File: src/rtl/vram_video_pkg.sv
// Default raster geometry, glyph dimensions and shared types for the
// text-mode scanout path.
package vram_video_pkg;

    localparam int DEF_COLS         = 40;
    localparam int DEF_ROWS         = 25;
    localparam int DEF_ADDR_WIDTH   = 10;
    localparam int DEF_H_TOTAL      = 400;
    localparam int DEF_H_SYNC_START = 336;
    localparam int DEF_H_SYNC_LEN   = 32;
    localparam int DEF_V_TOTAL      = 262;
    localparam int DEF_V_SYNC_START = 224;
    localparam int DEF_V_SYNC_LEN   = 3;
    localparam int GLYPH_W          = 8;
    localparam int GLYPH_H          = 8;

    typedef struct packed {
        logic de;
        logic hsync_n;
        logic vsync_n;
    } vid_ctl_t;

    localparam vid_ctl_t CTL_IDLE = '{de: 1'b0, hsync_n: 1'b1, vsync_n: 1'b1};

    function automatic logic in_window(input logic [31:0] pos,
                                       input logic [31:0] start,
                                       input logic [31:0] len);
        return (pos >= start) && (pos < start + len);
    endfunction

endpackage

File: src/rtl/vram_scanout_if.sv
// Memory-side and video-side signals of the scanout engine.
interface vram_scanout_if #(
    parameter int ADDR_WIDTH = 10
);
    logic [ADDR_WIDTH-1:0] vram_addr;
    logic [7:0]            vram_q;
    logic [9:0]            crom_addr;
    logic [7:0]            crom_q;
    logic                  pixel;
    logic                  de;
    logic                  hsync_n;
    logic                  vsync_n;
    logic                  frame_start;

    modport master (
        output vram_addr, crom_addr, pixel, de, hsync_n, vsync_n, frame_start,
        input  vram_q, crom_q
    );

    modport slave (
        input  vram_addr, crom_addr, pixel, de, hsync_n, vsync_n, frame_start,
        output vram_q, crom_q
    );
endinterface

File: src/rtl/vram_scanout_video_timing.sv
// Raster counters with undelayed visible/sync decodes and the frame marker.
module video_timing
    import vram_video_pkg::*;
#(
    parameter int COLS         = DEF_COLS,
    parameter int ROWS         = DEF_ROWS,
    parameter int H_TOTAL      = DEF_H_TOTAL,
    parameter int H_SYNC_START = DEF_H_SYNC_START,
    parameter int H_SYNC_LEN   = DEF_H_SYNC_LEN,
    parameter int V_TOTAL      = DEF_V_TOTAL,
    parameter int V_SYNC_START = DEF_V_SYNC_START,
    parameter int V_SYNC_LEN   = DEF_V_SYNC_LEN,
    localparam int HW          = $clog2(H_TOTAL),
    localparam int VW          = $clog2(V_TOTAL)
)(
    input  logic          clk,
    input  logic          reset,
    output logic [HW-1:0] o_hcnt,
    output logic [VW-1:0] o_vcnt,
    output logic          o_visible,
    output logic          o_hsync,
    output logic          o_vsync,
    output logic          o_line_end,
    output logic          o_frame_end,
    output logic          o_frame_start
);
    logic [HW-1:0] r_hcnt;
    logic [VW-1:0] r_vcnt;
    logic          r_frame_start;
    logic          w_line_end;
    logic          w_frame_end;

    assign w_line_end  = (r_hcnt == HW'(H_TOTAL - 1));
    assign w_frame_end = w_line_end && (r_vcnt == VW'(V_TOTAL - 1));

    // Raster position; frame_start is decoded from the wrap so it is high while the counters sit at (0,0)
    always_ff @(posedge clk or posedge reset) begin
        if (reset) begin
            r_hcnt        <= {HW{1'b0}};
            r_vcnt        <= {VW{1'b0}};
            r_frame_start <= 1'b0;
        end else begin
            r_frame_start <= w_frame_end;
            if (w_line_end) begin
                r_hcnt <= {HW{1'b0}};
                r_vcnt <= w_frame_end ? {VW{1'b0}} : r_vcnt + VW'(1);
            end else begin
                r_hcnt <= r_hcnt + HW'(1);
                r_vcnt <= r_vcnt;
            end
        end
    end

    assign o_hcnt        = r_hcnt;
    assign o_vcnt        = r_vcnt;
    assign o_visible     = (32'(r_hcnt) < 32'(COLS * GLYPH_W)) && (32'(r_vcnt) < 32'(ROWS * GLYPH_H));
    assign o_hsync       = in_window(32'(r_hcnt), 32'(H_SYNC_START), 32'(H_SYNC_LEN));
    assign o_vsync       = in_window(32'(r_vcnt), 32'(V_SYNC_START), 32'(V_SYNC_LEN));
    assign o_line_end    = w_line_end;
    assign o_frame_end   = w_frame_end;
    assign o_frame_start = r_frame_start;
endmodule

File: src/rtl/vram_scanout.sv
// Text-mode scanout: character fetch, glyph-row lookup and serial pixel output,
// with de/hsync/vsync delayed three clocks to line up with the pixel stream.
module vram_scanout
    import vram_video_pkg::*;
#(
    parameter int COLS         = DEF_COLS,
    parameter int ROWS         = DEF_ROWS,
    parameter int ADDR_WIDTH   = DEF_ADDR_WIDTH,
    parameter int H_TOTAL      = DEF_H_TOTAL,
    parameter int H_SYNC_START = DEF_H_SYNC_START,
    parameter int H_SYNC_LEN   = DEF_H_SYNC_LEN,
    parameter int V_TOTAL      = DEF_V_TOTAL,
    parameter int V_SYNC_START = DEF_V_SYNC_START,
    parameter int V_SYNC_LEN   = DEF_V_SYNC_LEN,
    parameter int INVERT_BIT7  = 1
)(
    input  logic           clk,
    input  logic           reset,
    vram_scanout_if.master bus
);
    localparam int HW = $clog2(H_TOTAL);
    localparam int VW = $clog2(V_TOTAL);

    logic [HW-1:0]         w_hcnt;
    logic [VW-1:0]         w_vcnt;
    logic                  w_visible, w_vvisible, w_hsync, w_vsync;
    logic                  w_line_end, w_frame_end, w_frame_start, w_fetch;
    logic [ADDR_WIDTH-1:0] r_row_base, r_vram_addr;
    logic                  r_fetch1, r_fetch2, r_inv, r_pixel;
    logic [9:0]            r_crom_addr;
    logic [7:0]            r_shreg, w_shreg_next;
    vid_ctl_t              w_ctl, r_ctl_d1, r_ctl_d2, r_ctl_d3;

    video_timing #(
        .COLS(COLS), .ROWS(ROWS), .H_TOTAL(H_TOTAL), .H_SYNC_START(H_SYNC_START),
        .H_SYNC_LEN(H_SYNC_LEN), .V_TOTAL(V_TOTAL), .V_SYNC_START(V_SYNC_START),
        .V_SYNC_LEN(V_SYNC_LEN)
    ) u_timing (
        .clk(clk), .reset(reset), .o_hcnt(w_hcnt), .o_vcnt(w_vcnt),
        .o_visible(w_visible), .o_hsync(w_hsync), .o_vsync(w_vsync),
        .o_line_end(w_line_end), .o_frame_end(w_frame_end), .o_frame_start(w_frame_start)
    );

    assign w_vvisible = (32'(w_vcnt) < 32'(ROWS * GLYPH_H));
    assign w_fetch    = w_visible && (w_hcnt[2:0] == 3'd0);

    // Character-row base address, stepped by COLS instead of multiplying crow by COLS
    always_ff @(posedge clk or posedge reset) begin
        if (reset) begin
            r_row_base <= {ADDR_WIDTH{1'b0}};
        end else if (w_frame_end) begin
            r_row_base <= {ADDR_WIDTH{1'b0}};
        end else if (w_line_end && w_vvisible && (w_vcnt[2:0] == 3'd7)) begin
            r_row_base <= r_row_base + ADDR_WIDTH'(COLS);
        end else begin
            r_row_base <= r_row_base;
        end
    end

    // F0 issues the VRAM address, F1 turns the code into a glyph-row address
    always_ff @(posedge clk or posedge reset) begin
        if (reset) begin
            r_vram_addr <= {ADDR_WIDTH{1'b0}};
            r_crom_addr <= 10'd0;
            r_inv       <= 1'b0;
            r_fetch1    <= 1'b0;
            r_fetch2    <= 1'b0;
        end else begin
            r_fetch1    <= w_fetch;
            r_fetch2    <= r_fetch1;
            r_vram_addr <= w_fetch ? r_row_base + ADDR_WIDTH'(w_hcnt >> 3) : r_vram_addr;
            r_crom_addr <= r_fetch1 ? {bus.vram_q[6:0], w_vcnt[2:0]} : r_crom_addr;
            r_inv       <= r_fetch1 ? ((INVERT_BIT7 != 0) & bus.vram_q[7]) : r_inv;
        end
    end

    // Next shifter state: load a glyph row at F2, shift while visible, otherwise blank
    always_comb begin
        w_shreg_next = 8'h00;
        if (r_fetch2) begin
            w_shreg_next = bus.crom_q ^ {8{r_inv}};
        end else if (r_ctl_d2.de) begin
            w_shreg_next = {r_shreg[6:0], 1'b0};
        end else begin
            w_shreg_next = 8'h00;
        end
    end

    // Shifter plus a pixel register equal to the shifter MSB gated by the aligned de
    always_ff @(posedge clk or posedge reset) begin
        if (reset) begin
            r_shreg <= 8'h00;
            r_pixel <= 1'b0;
        end else begin
            r_shreg <= w_shreg_next;
            r_pixel <= w_shreg_next[7] & r_ctl_d2.de;
        end
    end

    assign w_ctl = '{de: w_visible, hsync_n: ~w_hsync, vsync_n: ~w_vsync};

    // Three-stage delay so de and the syncs match the fetch latency
    always_ff @(posedge clk or posedge reset) begin
        if (reset) begin
            r_ctl_d1 <= CTL_IDLE;
            r_ctl_d2 <= CTL_IDLE;
            r_ctl_d3 <= CTL_IDLE;
        end else begin
            r_ctl_d1 <= w_ctl;
            r_ctl_d2 <= r_ctl_d1;
            r_ctl_d3 <= r_ctl_d2;
        end
    end

    assign bus.vram_addr   = r_vram_addr;
    assign bus.crom_addr   = r_crom_addr;
    assign bus.pixel       = r_pixel;
    assign bus.de          = r_ctl_d3.de;
    assign bus.hsync_n     = r_ctl_d3.hsync_n;
    assign bus.vsync_n     = r_ctl_d3.vsync_n;
    assign bus.frame_start = w_frame_start;
endmodule

File: src/flat_wrapper.sv
// flat-port wrapper written by rule: the top's interface ports become plain ports
module vram_scanout_flat import vram_video_pkg::*;
#(
    parameter int COLS         = DEF_COLS,
    parameter int ROWS         = DEF_ROWS,
    parameter int ADDR_WIDTH   = DEF_ADDR_WIDTH,
    parameter int H_TOTAL      = DEF_H_TOTAL,
    parameter int H_SYNC_START = DEF_H_SYNC_START,
    parameter int H_SYNC_LEN   = DEF_H_SYNC_LEN,
    parameter int V_TOTAL      = DEF_V_TOTAL,
    parameter int V_SYNC_START = DEF_V_SYNC_START,
    parameter int V_SYNC_LEN   = DEF_V_SYNC_LEN,
    parameter int INVERT_BIT7  = 1
)
  (clk, reset, bus_vram_addr, bus_crom_addr, bus_pixel, bus_de, bus_hsync_n, bus_vsync_n, bus_frame_start, bus_vram_q, bus_crom_q);
  vram_scanout_if #(.ADDR_WIDTH(ADDR_WIDTH)) bus_i ();
  input  logic clk;
  input  logic reset;
  output wire logic [$bits(bus_i.vram_addr)-1:0] bus_vram_addr;
  output wire logic [$bits(bus_i.crom_addr)-1:0] bus_crom_addr;
  output wire logic [$bits(bus_i.pixel)-1:0] bus_pixel;
  output wire logic [$bits(bus_i.de)-1:0] bus_de;
  output wire logic [$bits(bus_i.hsync_n)-1:0] bus_hsync_n;
  output wire logic [$bits(bus_i.vsync_n)-1:0] bus_vsync_n;
  output wire logic [$bits(bus_i.frame_start)-1:0] bus_frame_start;
  input wire logic [$bits(bus_i.vram_q)-1:0] bus_vram_q;
  input wire logic [$bits(bus_i.crom_q)-1:0] bus_crom_q;
  assign bus_vram_addr = bus_i.vram_addr;
  assign bus_crom_addr = bus_i.crom_addr;
  assign bus_pixel = bus_i.pixel;
  assign bus_de = bus_i.de;
  assign bus_hsync_n = bus_i.hsync_n;
  assign bus_vsync_n = bus_i.vsync_n;
  assign bus_frame_start = bus_i.frame_start;
  assign bus_i.vram_q = bus_vram_q;
  assign bus_i.crom_q = bus_crom_q;
  vram_scanout #(.COLS(COLS), .ROWS(ROWS), .ADDR_WIDTH(ADDR_WIDTH), .H_TOTAL(H_TOTAL), .H_SYNC_START(H_SYNC_START), .H_SYNC_LEN(H_SYNC_LEN), .V_TOTAL(V_TOTAL), .V_SYNC_START(V_SYNC_START), .V_SYNC_LEN(V_SYNC_LEN), .INVERT_BIT7(INVERT_BIT7)) u_core (.clk(clk), .reset(reset), .bus(bus_i));
endmodule
File: config.mk
export PLATFORM = asap7
export DESIGN_NAME = vram_scanout_flat
export DESIGN_NICKNAME = d
export VERILOG_FILES = /design/src/rtl/vram_video_pkg.sv /design/src/rtl/vram_scanout_if.sv /design/src/rtl/vram_scanout_video_timing.sv /design/src/rtl/vram_scanout.sv /design/src/flat_wrapper.sv
export SDC_FILE = /design/constraint.sdc
export NUM_CORES = 1
export LEC_CHECK = 0
export BUFFER_PORTS_ARGS = -buffer_cell BUFx4_ASAP7_75t_R
export CORE_ASPECT_RATIO = 2
export CORE_UTILIZATION = 45
export CORNER = BC
export DETAILED_ROUTE_END_ITERATION = 7
export GPL_TIMING_DRIVEN = 1
export PLACE_DENSITY = 0.66
export SYNTH_ARGS = -nofsm -noshare
export SYNTH_HDL_FRONTEND = slang
export SYNTH_HIERARCHICAL = 1
export SYNTH_MINIMUM_KEEP_SIZE = 0
export SYNTH_SLANG_ARGS = --single-unit
File: constraint.sdc
# times in ps, capacitances in fF
create_clock -name clk -period 455 [get_ports clk]
set_clock_uncertainty 15 [all_clocks]
set_input_delay 91 -clock clk [delete_from_list [all_inputs] [get_ports clk]]
set_output_delay 91 -clock clk [all_outputs]
set_load 3 [all_outputs]
==> results.sh, run 1 <==
export IMPL_synthTopCellsByCount="DFFASRHQNx1, INVx1, AND2x2, AO21x1, XNOR2x2"
export IMPL_port_buffers=42
export IMPL_avgRoutedWirePerCell_um=1.59
export IMPL_yosysUniqueCellTypes=40
export IMPL_yosysSeqAreaShare_pct=50.4
export IMPL_dp_hpwl_um=677
export IMPL_grt_use_m3_pct=16.7
export IMPL_die_w_um=9.43
export IMPL_cts_setup_buffers=0
export IMPL_ys_warnings_count=34
export IMPL_outcome="complete, no violations"
export IMPL_syn2layout_area_growth_pct=22.2
export IMPL_hold_depth=1
export IMPL_m2_usage_pct=12.6
export IMPL_track_usage_pct=7.17
export IMPL_core_um2=108
export IMPL_syn_inst=323
export IMPL_drcViolationCount=0
export IMPL_grtUsagem4_pct=1.77
export IMPL_die_h_um=16.9
export IMPL_clk_pin_slew_ps=16
export IMPL_synthArstFlopShare_pct=100
export IMPL_critical_path_top_delay_family="simple AND/OR/NAND/NOR gates"
export IMPL_period_minus_slack_ps=269
export IMPL_root_buffer="BUFx4"
export IMPL_cp_num_buf_inv=2
export IMPL_grt_max_degree=31
export IMPL_totalPowerFinal_w=0.000345
export IMPL_grt_pass1_wl_um=1420
export IMPL_row_count=54
export IMPL_cts_buffers_inserted=9
export IMPL_slowest_delay_ps=64
export IMPL_power_density_nw_per_um2=5680
export IMPL_leakagePower_nw=31.0
export IMPL_ant_nets=0
export IMPL_worstSetupPathType="reg2reg"
export IMPL_required_ps=472
export IMPL_slowest_stage="DFFASRHQNx1"
export IMPL_nFillCells=615
export IMPL_synth_area_top_cells="DFFASRHQNx1, INVx1, XNOR2x2"
export IMPL_syn_cell_area_um2=49.7
export IMPL_synth_top_area_share_pct=50.4
export IMPL_gr_total_overflow=0
export IMPL_slew_viol_final=0
export IMPL_cp_end_kind="register"
export IMPL_nNetsFinal=445
export IMPL_cts_tree="built"
export IMPL_gp_congestion=0.517
export IMPL_synth_seq_cells=66
export IMPL_worstSkewPairLatency_ps=47
export IMPL_cts_buffer_depth=2
export IMPL_synthFlopType="DFFASRHQNx1"
export IMPL_routed_wl_um=859
export IMPL_rsz0062_at_grt="no"
export IMPL_hold_viol_final=0
export IMPL_reg2reg_depth=7
export IMPL_syn_area_per_cell_um2=0.154
export IMPL_worst_pin_slew_ps=197
export IMPL_tns_ps=0
export IMPL_max_vdd_ir_drop_mv=2.16
export IMPL_arrival_ps=286
export IMPL_ios=43
export IMPL_first_global_vias=2982
export IMPL_final_area_um2=60.7
export IMPL_cp_num_cells=7
export IMPL_critPathLaunchType="register"
export IMPL_die_area_um2=159
export IMPL_cts_htree_levels=3
export IMPL_setup_violations=0
export IMPL_drive_gt1_share_pct=34.0
export IMPL_cts_hold_buf=0
export IMPL_path_max_fanout=16
export IMPL_synth_largest_area_cell="DFFASRHQNx1"
export IMPL_dr_first_iter_drc_count=26
export IMPL_cp_cell_sequence="AND3x1 -> OA211x2 -> INVx1 -> OR4x1 -> INVx2 -> AND3x1 -> AO21x1"
export IMPL_holdCritPathClass="reg2reg"
export IMPL_fmax_mhz=3710
export IMPL_first_pass_iters=3
export IMPL_cts_resized_gates=0
export IMPL_diodes=0
export IMPL_synth_most_common_cell="DFFASRHQNx1"
export IMPL_utilization_pct=56.3
export IMPL_vias=3035
export IMPL_cts_sinks=66
export IMPL_dpl_cell_area_um2=58.8
export IMPL_min_period_over_period_pct=59.2
export IMPL_slew_limit_headroom_pct=38.5
export IMPL_initial_utilization_pct=46.0
export IMPL_top_usage_layer="M3"
export IMPL_maxCapViolations=0
export IMPL_cp_common_cell="AND3x1"
export IMPL_viasPerCell=5.62
cells in the final DEF (no fill, tap or decap), types with 5 or more instances in the layout:
master | Yosys | layout
AND2x2 | 17 | 17
AND3x1 | 8 | 8
AO21x1 | 17 | 17
BUFx4 | 0 | 51
DFFASRHQNx1 | 66 | 66
INVx1 | 59 | 59
INVx3 | 3 | 5
NAND2x1 | 11 | 11
NOR2x1 | 13 | 13
OA21x2 | 12 | 12
OAI22x1 | 6 | 6
OR2x2 | 11 | 11
OR3x1 | 6 | 6
OR4x1 | 8 | 8
TIEHIx1 | 2 | 66
XNOR2x2 | 14 | 14
XOR2x2 | 9 | 9
flip-flops by register name, indices dropped and copies added, names as in the netlist:
register                       count
u_core/bus.vsync_n                 1
u_core/bus.crom_addr              10
u_core/bus.pixel                   1
u_core/r_fetch2                    1
u_core/u_timing/o_hcnt             9
u_core/r_ctl_d1                    3
u_core/r_row_base                  7
u_core/r_fetch1                    1
u_core/r_ctl_d2                    3
u_core/u_timing/o_frame_start      1
u_core/r_inv                       1
u_core/r_shreg                     7
u_core/bus.hsync_n                 1
u_core/u_timing/o_vcnt             9
u_core/bus.de                      1
u_core/bus.vram_addr              10
worst reg2reg max path: stages, from the launching register on:
cell	delay [ps]
DFFASRHQNx1	64
AND3x1	23
OA211x2	20
INVx1	6
OR4x1	58
INVx2	35
AND3x1	23
AO21x1	12
final timing paths:
path                                                       start                                    end  slack, ps
max                        u_core/u_timing/o_vcnt[5]$_DFFE_PP0P_    u_core/bus.vram_addr[3]$_DFFE_PP0P_        186
min                                 u_core/r_ctl_d1[0]$_DFF_PP1_           u_core/r_ctl_d2[0]$_DFF_PP1_         14
max reg2reg                u_core/u_timing/o_vcnt[5]$_DFFE_PP0P_    u_core/bus.vram_addr[3]$_DFFE_PP0P_        186
min reg2reg                         u_core/r_ctl_d1[0]$_DFF_PP1_           u_core/r_ctl_d2[0]$_DFF_PP1_         14
max in group asynchronous                                  reset       u_core/r_row_base[9]$_DFFE_PP0P_        256
min in group asynchronous                                  reset  u_core/u_timing/o_vcnt[8]$_DFFE_PP0P_         61
area by class of cell:
cell class                 count  area (um2)  area share [%]
sequential                    66        25.0            41.2
multi-input combinational    177        20.5            33.7
timing repair buffer          43        4.37            7.21
tap                          108        3.15            5.19
inverter                      64        2.92            4.80
tie                           66        2.89            4.76
clock buffer                  13        1.63            2.69
clock inverter                 3       0.233           0.384
cells by family after synthesis:
family                    after synthesis  share of synthesized area (%)
xor gates and xnor gates               28                           9.19
AOI/OAI and AO/OA                      51                           11.7
other                                   2                          0.176
DFF                                    66                           50.4
and+or+nand+nor                        98                           20.4
buffers and inverters                  78                           8.19
power breakdown:
group	leakage [nW]	total [W]	internal, W	switching [W]
Combinational	22.2	0.0000272	0.0000123	0.0000149
Clock	1.50	0.000172	0.0000927	0.0000795
Sequential	7.25	0.000146	0.000144	0.00000123
Total	31.0	0.000345	0.000249	0.0000956
metal layers:
metal / share of wire [%] / up-vias / routed length, um
M6: 0 / 0 / 0
M3: 58 / 127 / 502
M2: 30 / 1700 / 257
M4: 5.4 / 41 / 46
M1: - / 1167 / -
M5: 6.2 / 0 / 53
M7: 0 / - / 0
metrics by stage:
stage               std cells  hold slack, ps  setup WS (ps)
finish                    540            14.3            186
global route              540            15.1            181
CTS                       540            14.7            187
detailed placement        524            16.3            191
global placement          524            15.9            194
floorplan                 387            15.8            218
Note: power is estimated with default switching activity, not from simulation.
==> run 2: changes to the inputs <==
==> constraint.sdc (replaced) <==
# times in ps, capacitances in fF
create_clock -name clk -period 270 [get_ports clk]
set_clock_uncertainty 15 [all_clocks]
set_input_delay 54 -clock clk [delete_from_list [all_inputs] [get_ports clk]]
set_output_delay 54 -clock clk [all_outputs]
set_load 3 [all_outputs]
==> run 2 against run 1 <==
- hold slack got worse by 5.7 ps
- highest routed layer unchanged
- flip-flop and latch count unchanged
- wire length up 1.0%
- die area unchanged
- maximum frequency is 8.9% higher
- global-route usage increased by 0.052 points
- final cell count up 1.7%
- sequential power is 68% higher
- first-iteration DRC count increased by 88%
- utilization is 0.97 points higher
- via count rose by 2.4%
- combinational power rose by 73%
==> results.sh, run 2 (same netlist as run 1, synthesis figures left out) <==
export IMPL_outcome="complete, no violations"
export IMPL_first_global_vias=3021
export IMPL_max_vdd_ir_drop_mv=3.11
export IMPL_worstSkewPairLatency_ps=47
export IMPL_worst_pin_slew_ps=128
export IMPL_gr_total_overflow=0
export IMPL_fmax_mhz=4040
export IMPL_dp_hpwl_um=684
export IMPL_avgRoutedWirePerCell_um=1.58
export IMPL_cts_setup_buffers=0
export IMPL_cts_htree_levels=3
export IMPL_die_h_um=16.9
export IMPL_slew_viol_final=0
export IMPL_stdcell_count=549
export IMPL_switching_share_pct=26.1
export IMPL_critPathLaunchType="register"
export IMPL_r2r_start="u_core/u_timing/o_hcnt[1]$_DFF_PP0_"
export IMPL_die_area_um2=159
export IMPL_arrival_ps=265
export IMPL_grt_max_degree=20
export IMPL_nFillCells=610
export IMPL_ios=43
export IMPL_holdCritPathClass="in2reg"
export IMPL_root_buffer="BUFx4"
export IMPL_maxCapViolations=0
export IMPL_setup_violations=0
export IMPL_drive_gt1_share_pct=35.4
export IMPL_routed_wl_um=868
export IMPL_viasPerCell=5.66
export IMPL_first_pass_iters=2
export IMPL_crit_start="u_core/u_timing/o_hcnt[1]$_DFF_PP0_"
export IMPL_seqCellArea_um2=25.0
export IMPL_cts_hold_buf=0
export IMPL_required_ps=288
export IMPL_power_share_clock_pct=52.6
export IMPL_dr_first_iter_drc_count=49
export IMPL_nNetsFinal=454
export IMPL_track_usage_pct=7.22
export IMPL_final_cell_mix="DFFASRHQNx1, TIEHIx1, INVx1"
export IMPL_utilization_pct=57.2
export IMPL_syn2layout_area_growth_pct=24.3
export IMPL_drcViolationCount=0
export IMPL_die_w_um=9.43
export IMPL_power_density_nw_per_um2=9990
export IMPL_cts_sinks=66
export IMPL_multi_input_area_um2=20.5
export IMPL_power_switching_w=0.000161
export IMPL_place_inst=533
export IMPL_cts_resized_gates=0
export IMPL_worstSetupPathType="reg2reg"
export IMPL_initial_utilization_pct=46.0
export IMPL_min_from="bus_vram_q[6]"
export IMPL_clk_pin_slew_ps=17
export IMPL_hold_viol_final=0
export IMPL_power_frac_seq_pct=39.8
export IMPL_diodes=0
export IMPL_reg2reg_depth=6
export IMPL_tns_ps=0
export IMPL_p_int_w=0.000455
export IMPL_ant_nets=0
export IMPL_cp_end_kind="register"
export IMPL_grt_pass1_wl_um=1430
export IMPL_row_count=54
export IMPL_gp_congestion=0.520
export IMPL_path_max_fanout=7
export IMPL_cts_tree="built"
export IMPL_period_minus_slack_ps=247
export IMPL_port_buffers=42
export IMPL_cts_buffers_inserted=9
export IMPL_min_period_over_period_pct=91.6
export IMPL_slew_limit_headroom_pct=59.9
export IMPL_cts_buffer_depth=2
export IMPL_rsz0062_at_grt="no"
export IMPL_hold_depth=2
export IMPL_vias=3108
export IMPL_p_comb_share_pct=7.6
export IMPL_leakagePower_nw=32.3
export IMPL_core_um2=108
[run 2: path summary, 6_finish.rpt]
kind                                                               to  slack [ps]
worst max-delay path                 u_core/r_row_base[7]$_DFFE_PP0P_          23
worst min-delay path              u_core/bus.crom_addr[9]$_DFFE_PP0P_           9
worst max register to register       u_core/r_row_base[7]$_DFFE_PP0P_          23
worst min register to register           u_core/r_ctl_d2[0]$_DFF_PP1_          14
max in group asynchronous         u_core/bus.crom_addr[2]$_DFFE_PP0P_         147
min in group asynchronous       u_core/u_timing/o_vcnt[6]$_DFFE_PP0P_          26
[run 2: final cells by class]
cell class              instances  share of cell area [%]
flip-flops and latches         66                    40.5
multi-input cells             177                    33.2
repair buffers                 52                    8.36
well taps                     108                    5.10
inverters                      64                    4.72
tie cells                      66                    4.68
clock buffers                  14                    3.19
clock inverters                 2                   0.260
[run 2: critical path, cell delays in order (launching register included)]
cell,delay [ps]
DFFASRHQNx1,57
NOR3x1,22
AND5x2,36
AND5x2,37
AND4x2,31
XNOR2x2,28
NOR2x2,7
[run 2: power groups by stage]
stage / sequential, W / clock [W] / combinational [W]
after floorplan: 0.000251 / 0 / 0.0000305
after global placement: 0.000252 / 0 / 0.0000468
after detailed placement: 0.000252 / 0 / 0.0000470
after CTS: 0.000245 / 0.000328 / 0.0000471
after global routing: 0.000245 / 0.000339 / 0.0000499
final: 0.000245 / 0.000324 / 0.0000471
[run 2: per-stage QoR]
stage                     total power, W  cell area, um2  setup slack (ps)  hold slack (ps)
after floorplan                 0.000281            52.5              32.5             15.8
after global placement          0.000299            59.6              31.3             15.9
after detailed placement        0.000299            59.6              26.3             16.3
after CTS                       0.000621            61.7              24.2             7.71
after global routing            0.000634            61.7              19.1             5.55
final                           0.000617            61.7              22.6             8.56
[run 2: routing by layer]
layer / track usage (%) / vias to the layer above / routed length [um]
M4: 1.61 / 40 / 44
M6: 0 / 0 / 0
M1: - / 1183 / -
M2: 13.4 / 1756 / 276
M7: 0 / - / 0
M3: 16.6 / 129 / 501
M5: 3.16 / 0 / 45
==> run 3: changes to the inputs <==
--- a/config.mk
+++ b/config.mk
@@ -5,13 +5,12 @@
 export SDC_FILE = /design/constraint.sdc
 export NUM_CORES = 1
 export LEC_CHECK = 0
-export BUFFER_PORTS_ARGS = -buffer_cell BUFx4_ASAP7_75t_R
-export CORE_ASPECT_RATIO = 2
+export CORE_ASPECT_RATIO = 0.7
 export CORE_UTILIZATION = 45
 export CORNER = BC
 export DETAILED_ROUTE_END_ITERATION = 7
+export DONT_BUFFER_PORTS = 1
 export GPL_TIMING_DRIVEN = 1
-export PLACE_DENSITY = 0.66
 export SYNTH_ARGS = -nofsm -noshare
 export SYNTH_HDL_FRONTEND = slang
 export SYNTH_HIERARCHICAL = 1
==> run 3 against run 2 <==
- sequential share of layout area rose by 3.9 points
- hold slack got worse by 5.9 ps
- critical path depth did not move
- power fell by 17%
- global-route usage fell by 0.41 points
==> results.sh, run 3 (same netlist as run 1, synthesis figures left out) <==
export IMPL_track_usage_pct=6.80
export IMPL_period_minus_slack_ps=245
export IMPL_nNetsFinal=425
export IMPL_vias=3006
export IMPL_diodes=0
export IMPL_port_buffers=0
export IMPL_holdCritPathClass="in2reg"
export IMPL_hold_ws_ps=2.65
export IMPL_leakagePower_nw=28.1
export IMPL_arrival_ps=263
export IMPL_avgRoutedWirePerCell_um=1.74
export IMPL_ios=43
export IMPL_dr_first_iter_drc_count=133
export IMPL_row_count=32
export IMPL_tns_ps=0
export IMPL_power_density_nw_per_um2=9040
export IMPL_rsz0062_at_grt="no"
export IMPL_first_pass_iters=2
export IMPL_min_period_over_period_pct=90.8
export IMPL_viasPerCell=6.33
export IMPL_cts_buffers_inserted=9
export IMPL_cts_resized_gates=0
export IMPL_max_vdd_ir_drop_mv=3.11
export IMPL_grt_pass1_wl_um=1330
export IMPL_root_buffer="BUFx4"
export IMPL_nFillCells=574
export IMPL_hold_depth=2
export IMPL_die_h_um=10.8
export IMPL_cts_tree="built"
export IMPL_hold_viol_final=0
export IMPL_final_cell_mix="DFFASRHQNx1, TIEHIx1, INVx1"
export IMPL_core_um2=108
export IMPL_routed_wl_um=828
export IMPL_cts_sinks=66
export IMPL_ant_nets=0
export IMPL_drcViolationCount=0
export IMPL_reg2reg_depth=6
export IMPL_outcome="complete, no violations"
export IMPL_worstSetupPathType="reg2reg"
export IMPL_first_global_vias=2648
export IMPL_die_area_um2=157
export IMPL_drive_gt1_share_pct=30.7
export IMPL_die_w_um=14.6
export IMPL_critPathLaunchType="register"
export IMPL_slew_limit_headroom_pct=62.3
export IMPL_cts_buffer_depth=2
export IMPL_syn2layout_area_growth_pct=13.5
export IMPL_worst_pin_slew_ps=121
export IMPL_path_max_fanout=7
export IMPL_cp_end_kind="register"
export IMPL_gr_total_overflow=0
export IMPL_gp_congestion=0.542
export IMPL_clk_pin_slew_ps=16
export IMPL_dp_hpwl_um=618
export IMPL_slew_viol_final=0
export IMPL_setup_violations=0
export IMPL_required_ps=288
export IMPL_grt_max_degree=21
export IMPL_initial_utilization_pct=45.9
export IMPL_worstSkewPairLatency_ps=46
export IMPL_cts_htree_levels=3
export IMPL_fmax_mhz=4080
export IMPL_maxCapViolations=0
run 3: power by group:
part	switching (W)	internal [W]
registers	0.00000208	0.000243
logic	0.0000242	0.0000126
clock network	0.000134	0.0000939
total	0.000160	0.000350
run 3: metrics by stage:
stage          power [W]  utilization (%)  instance area [um2]  std cells  setup WS (ps)
6_report        0.000510             52.1                 56.4        475           24.9
4_1_cts         0.000514             51.9                 56.2        472           25.2
5_1_grt         0.000529             52.1                 56.4        475           21.1
2_1_floorplan   0.000281                -                 52.5        387           32.5
3_5_place_dp    0.000284             50.0                 54.1        448           27.2
3_3_place_gp    0.000284             50.0                 54.1        448           30.5
run 3: repair_timing:
item	in CTS	in global routing
hold buffers	9	3
setup buffers	0	0
endpoints found under the hold margin	16	3
setup endpoints to repair	0	0
run 3: layer usage:
metal  routed length, um  share of wire, %  track usage, %
M2                   359                43            16.2
M3                   372                45            12.5
M4                    77               9.3            3.33
M5                    19               2.3            1.41
M6                     0                 0               0
M7                     0                 0               0
run 3: worst paths after layout:
path | to | slack [ps] | startpoint
max in group asynchronous | u_core/r_ctl_d1[0]$_DFF_PP1_ | 165 | reset
worst max register to register | u_core/r_row_base[7]$_DFFE_PP0P_ | 25 | u_core/u_timing/o_hcnt[1]$_DFF_PP0_
worst min register to register | u_core/r_ctl_d2[0]$_DFF_PP1_ | 13 | u_core/r_ctl_d1[0]$_DFF_PP1_
worst min-delay path | u_core/r_shreg[5]$_DFF_PP0_ | 3 | bus_crom_q[5]
worst max-delay path | u_core/r_row_base[7]$_DFFE_PP0P_ | 25 | u_core/u_timing/o_hcnt[1]$_DFF_PP0_
min in group asynchronous | u_core/r_fetch2$_DFF_PP0_ | 4 | reset
run 3: cell type report:
| cell class | instances | area [um2] | share of cell area (%) |
|---|---|---|---|
| flip-flops and latches | 66 | 25.0 | 44.4 |
| multi-input cells | 177 | 20.5 | 36.3 |
| inverters | 64 | 2.92 | 5.17 |
| tie cells | 66 | 2.89 | 5.12 |
| well taps | 64 | 1.87 | 3.31 |
| repair buffers | 23 | 1.84 | 3.26 |
| clock buffers | 10 | 0.991 | 1.76 |
| clock inverters | 5 | 0.379 | 0.672 |
run 3: worst max-delay path, stage by stage (launching register included):
cell and delay (ps):
DFFASRHQNx1 56, NOR3x1 21, AND5x2 35, AND5x2 37
AND4x2 31, XNOR2x2 28, NOR2x2 6
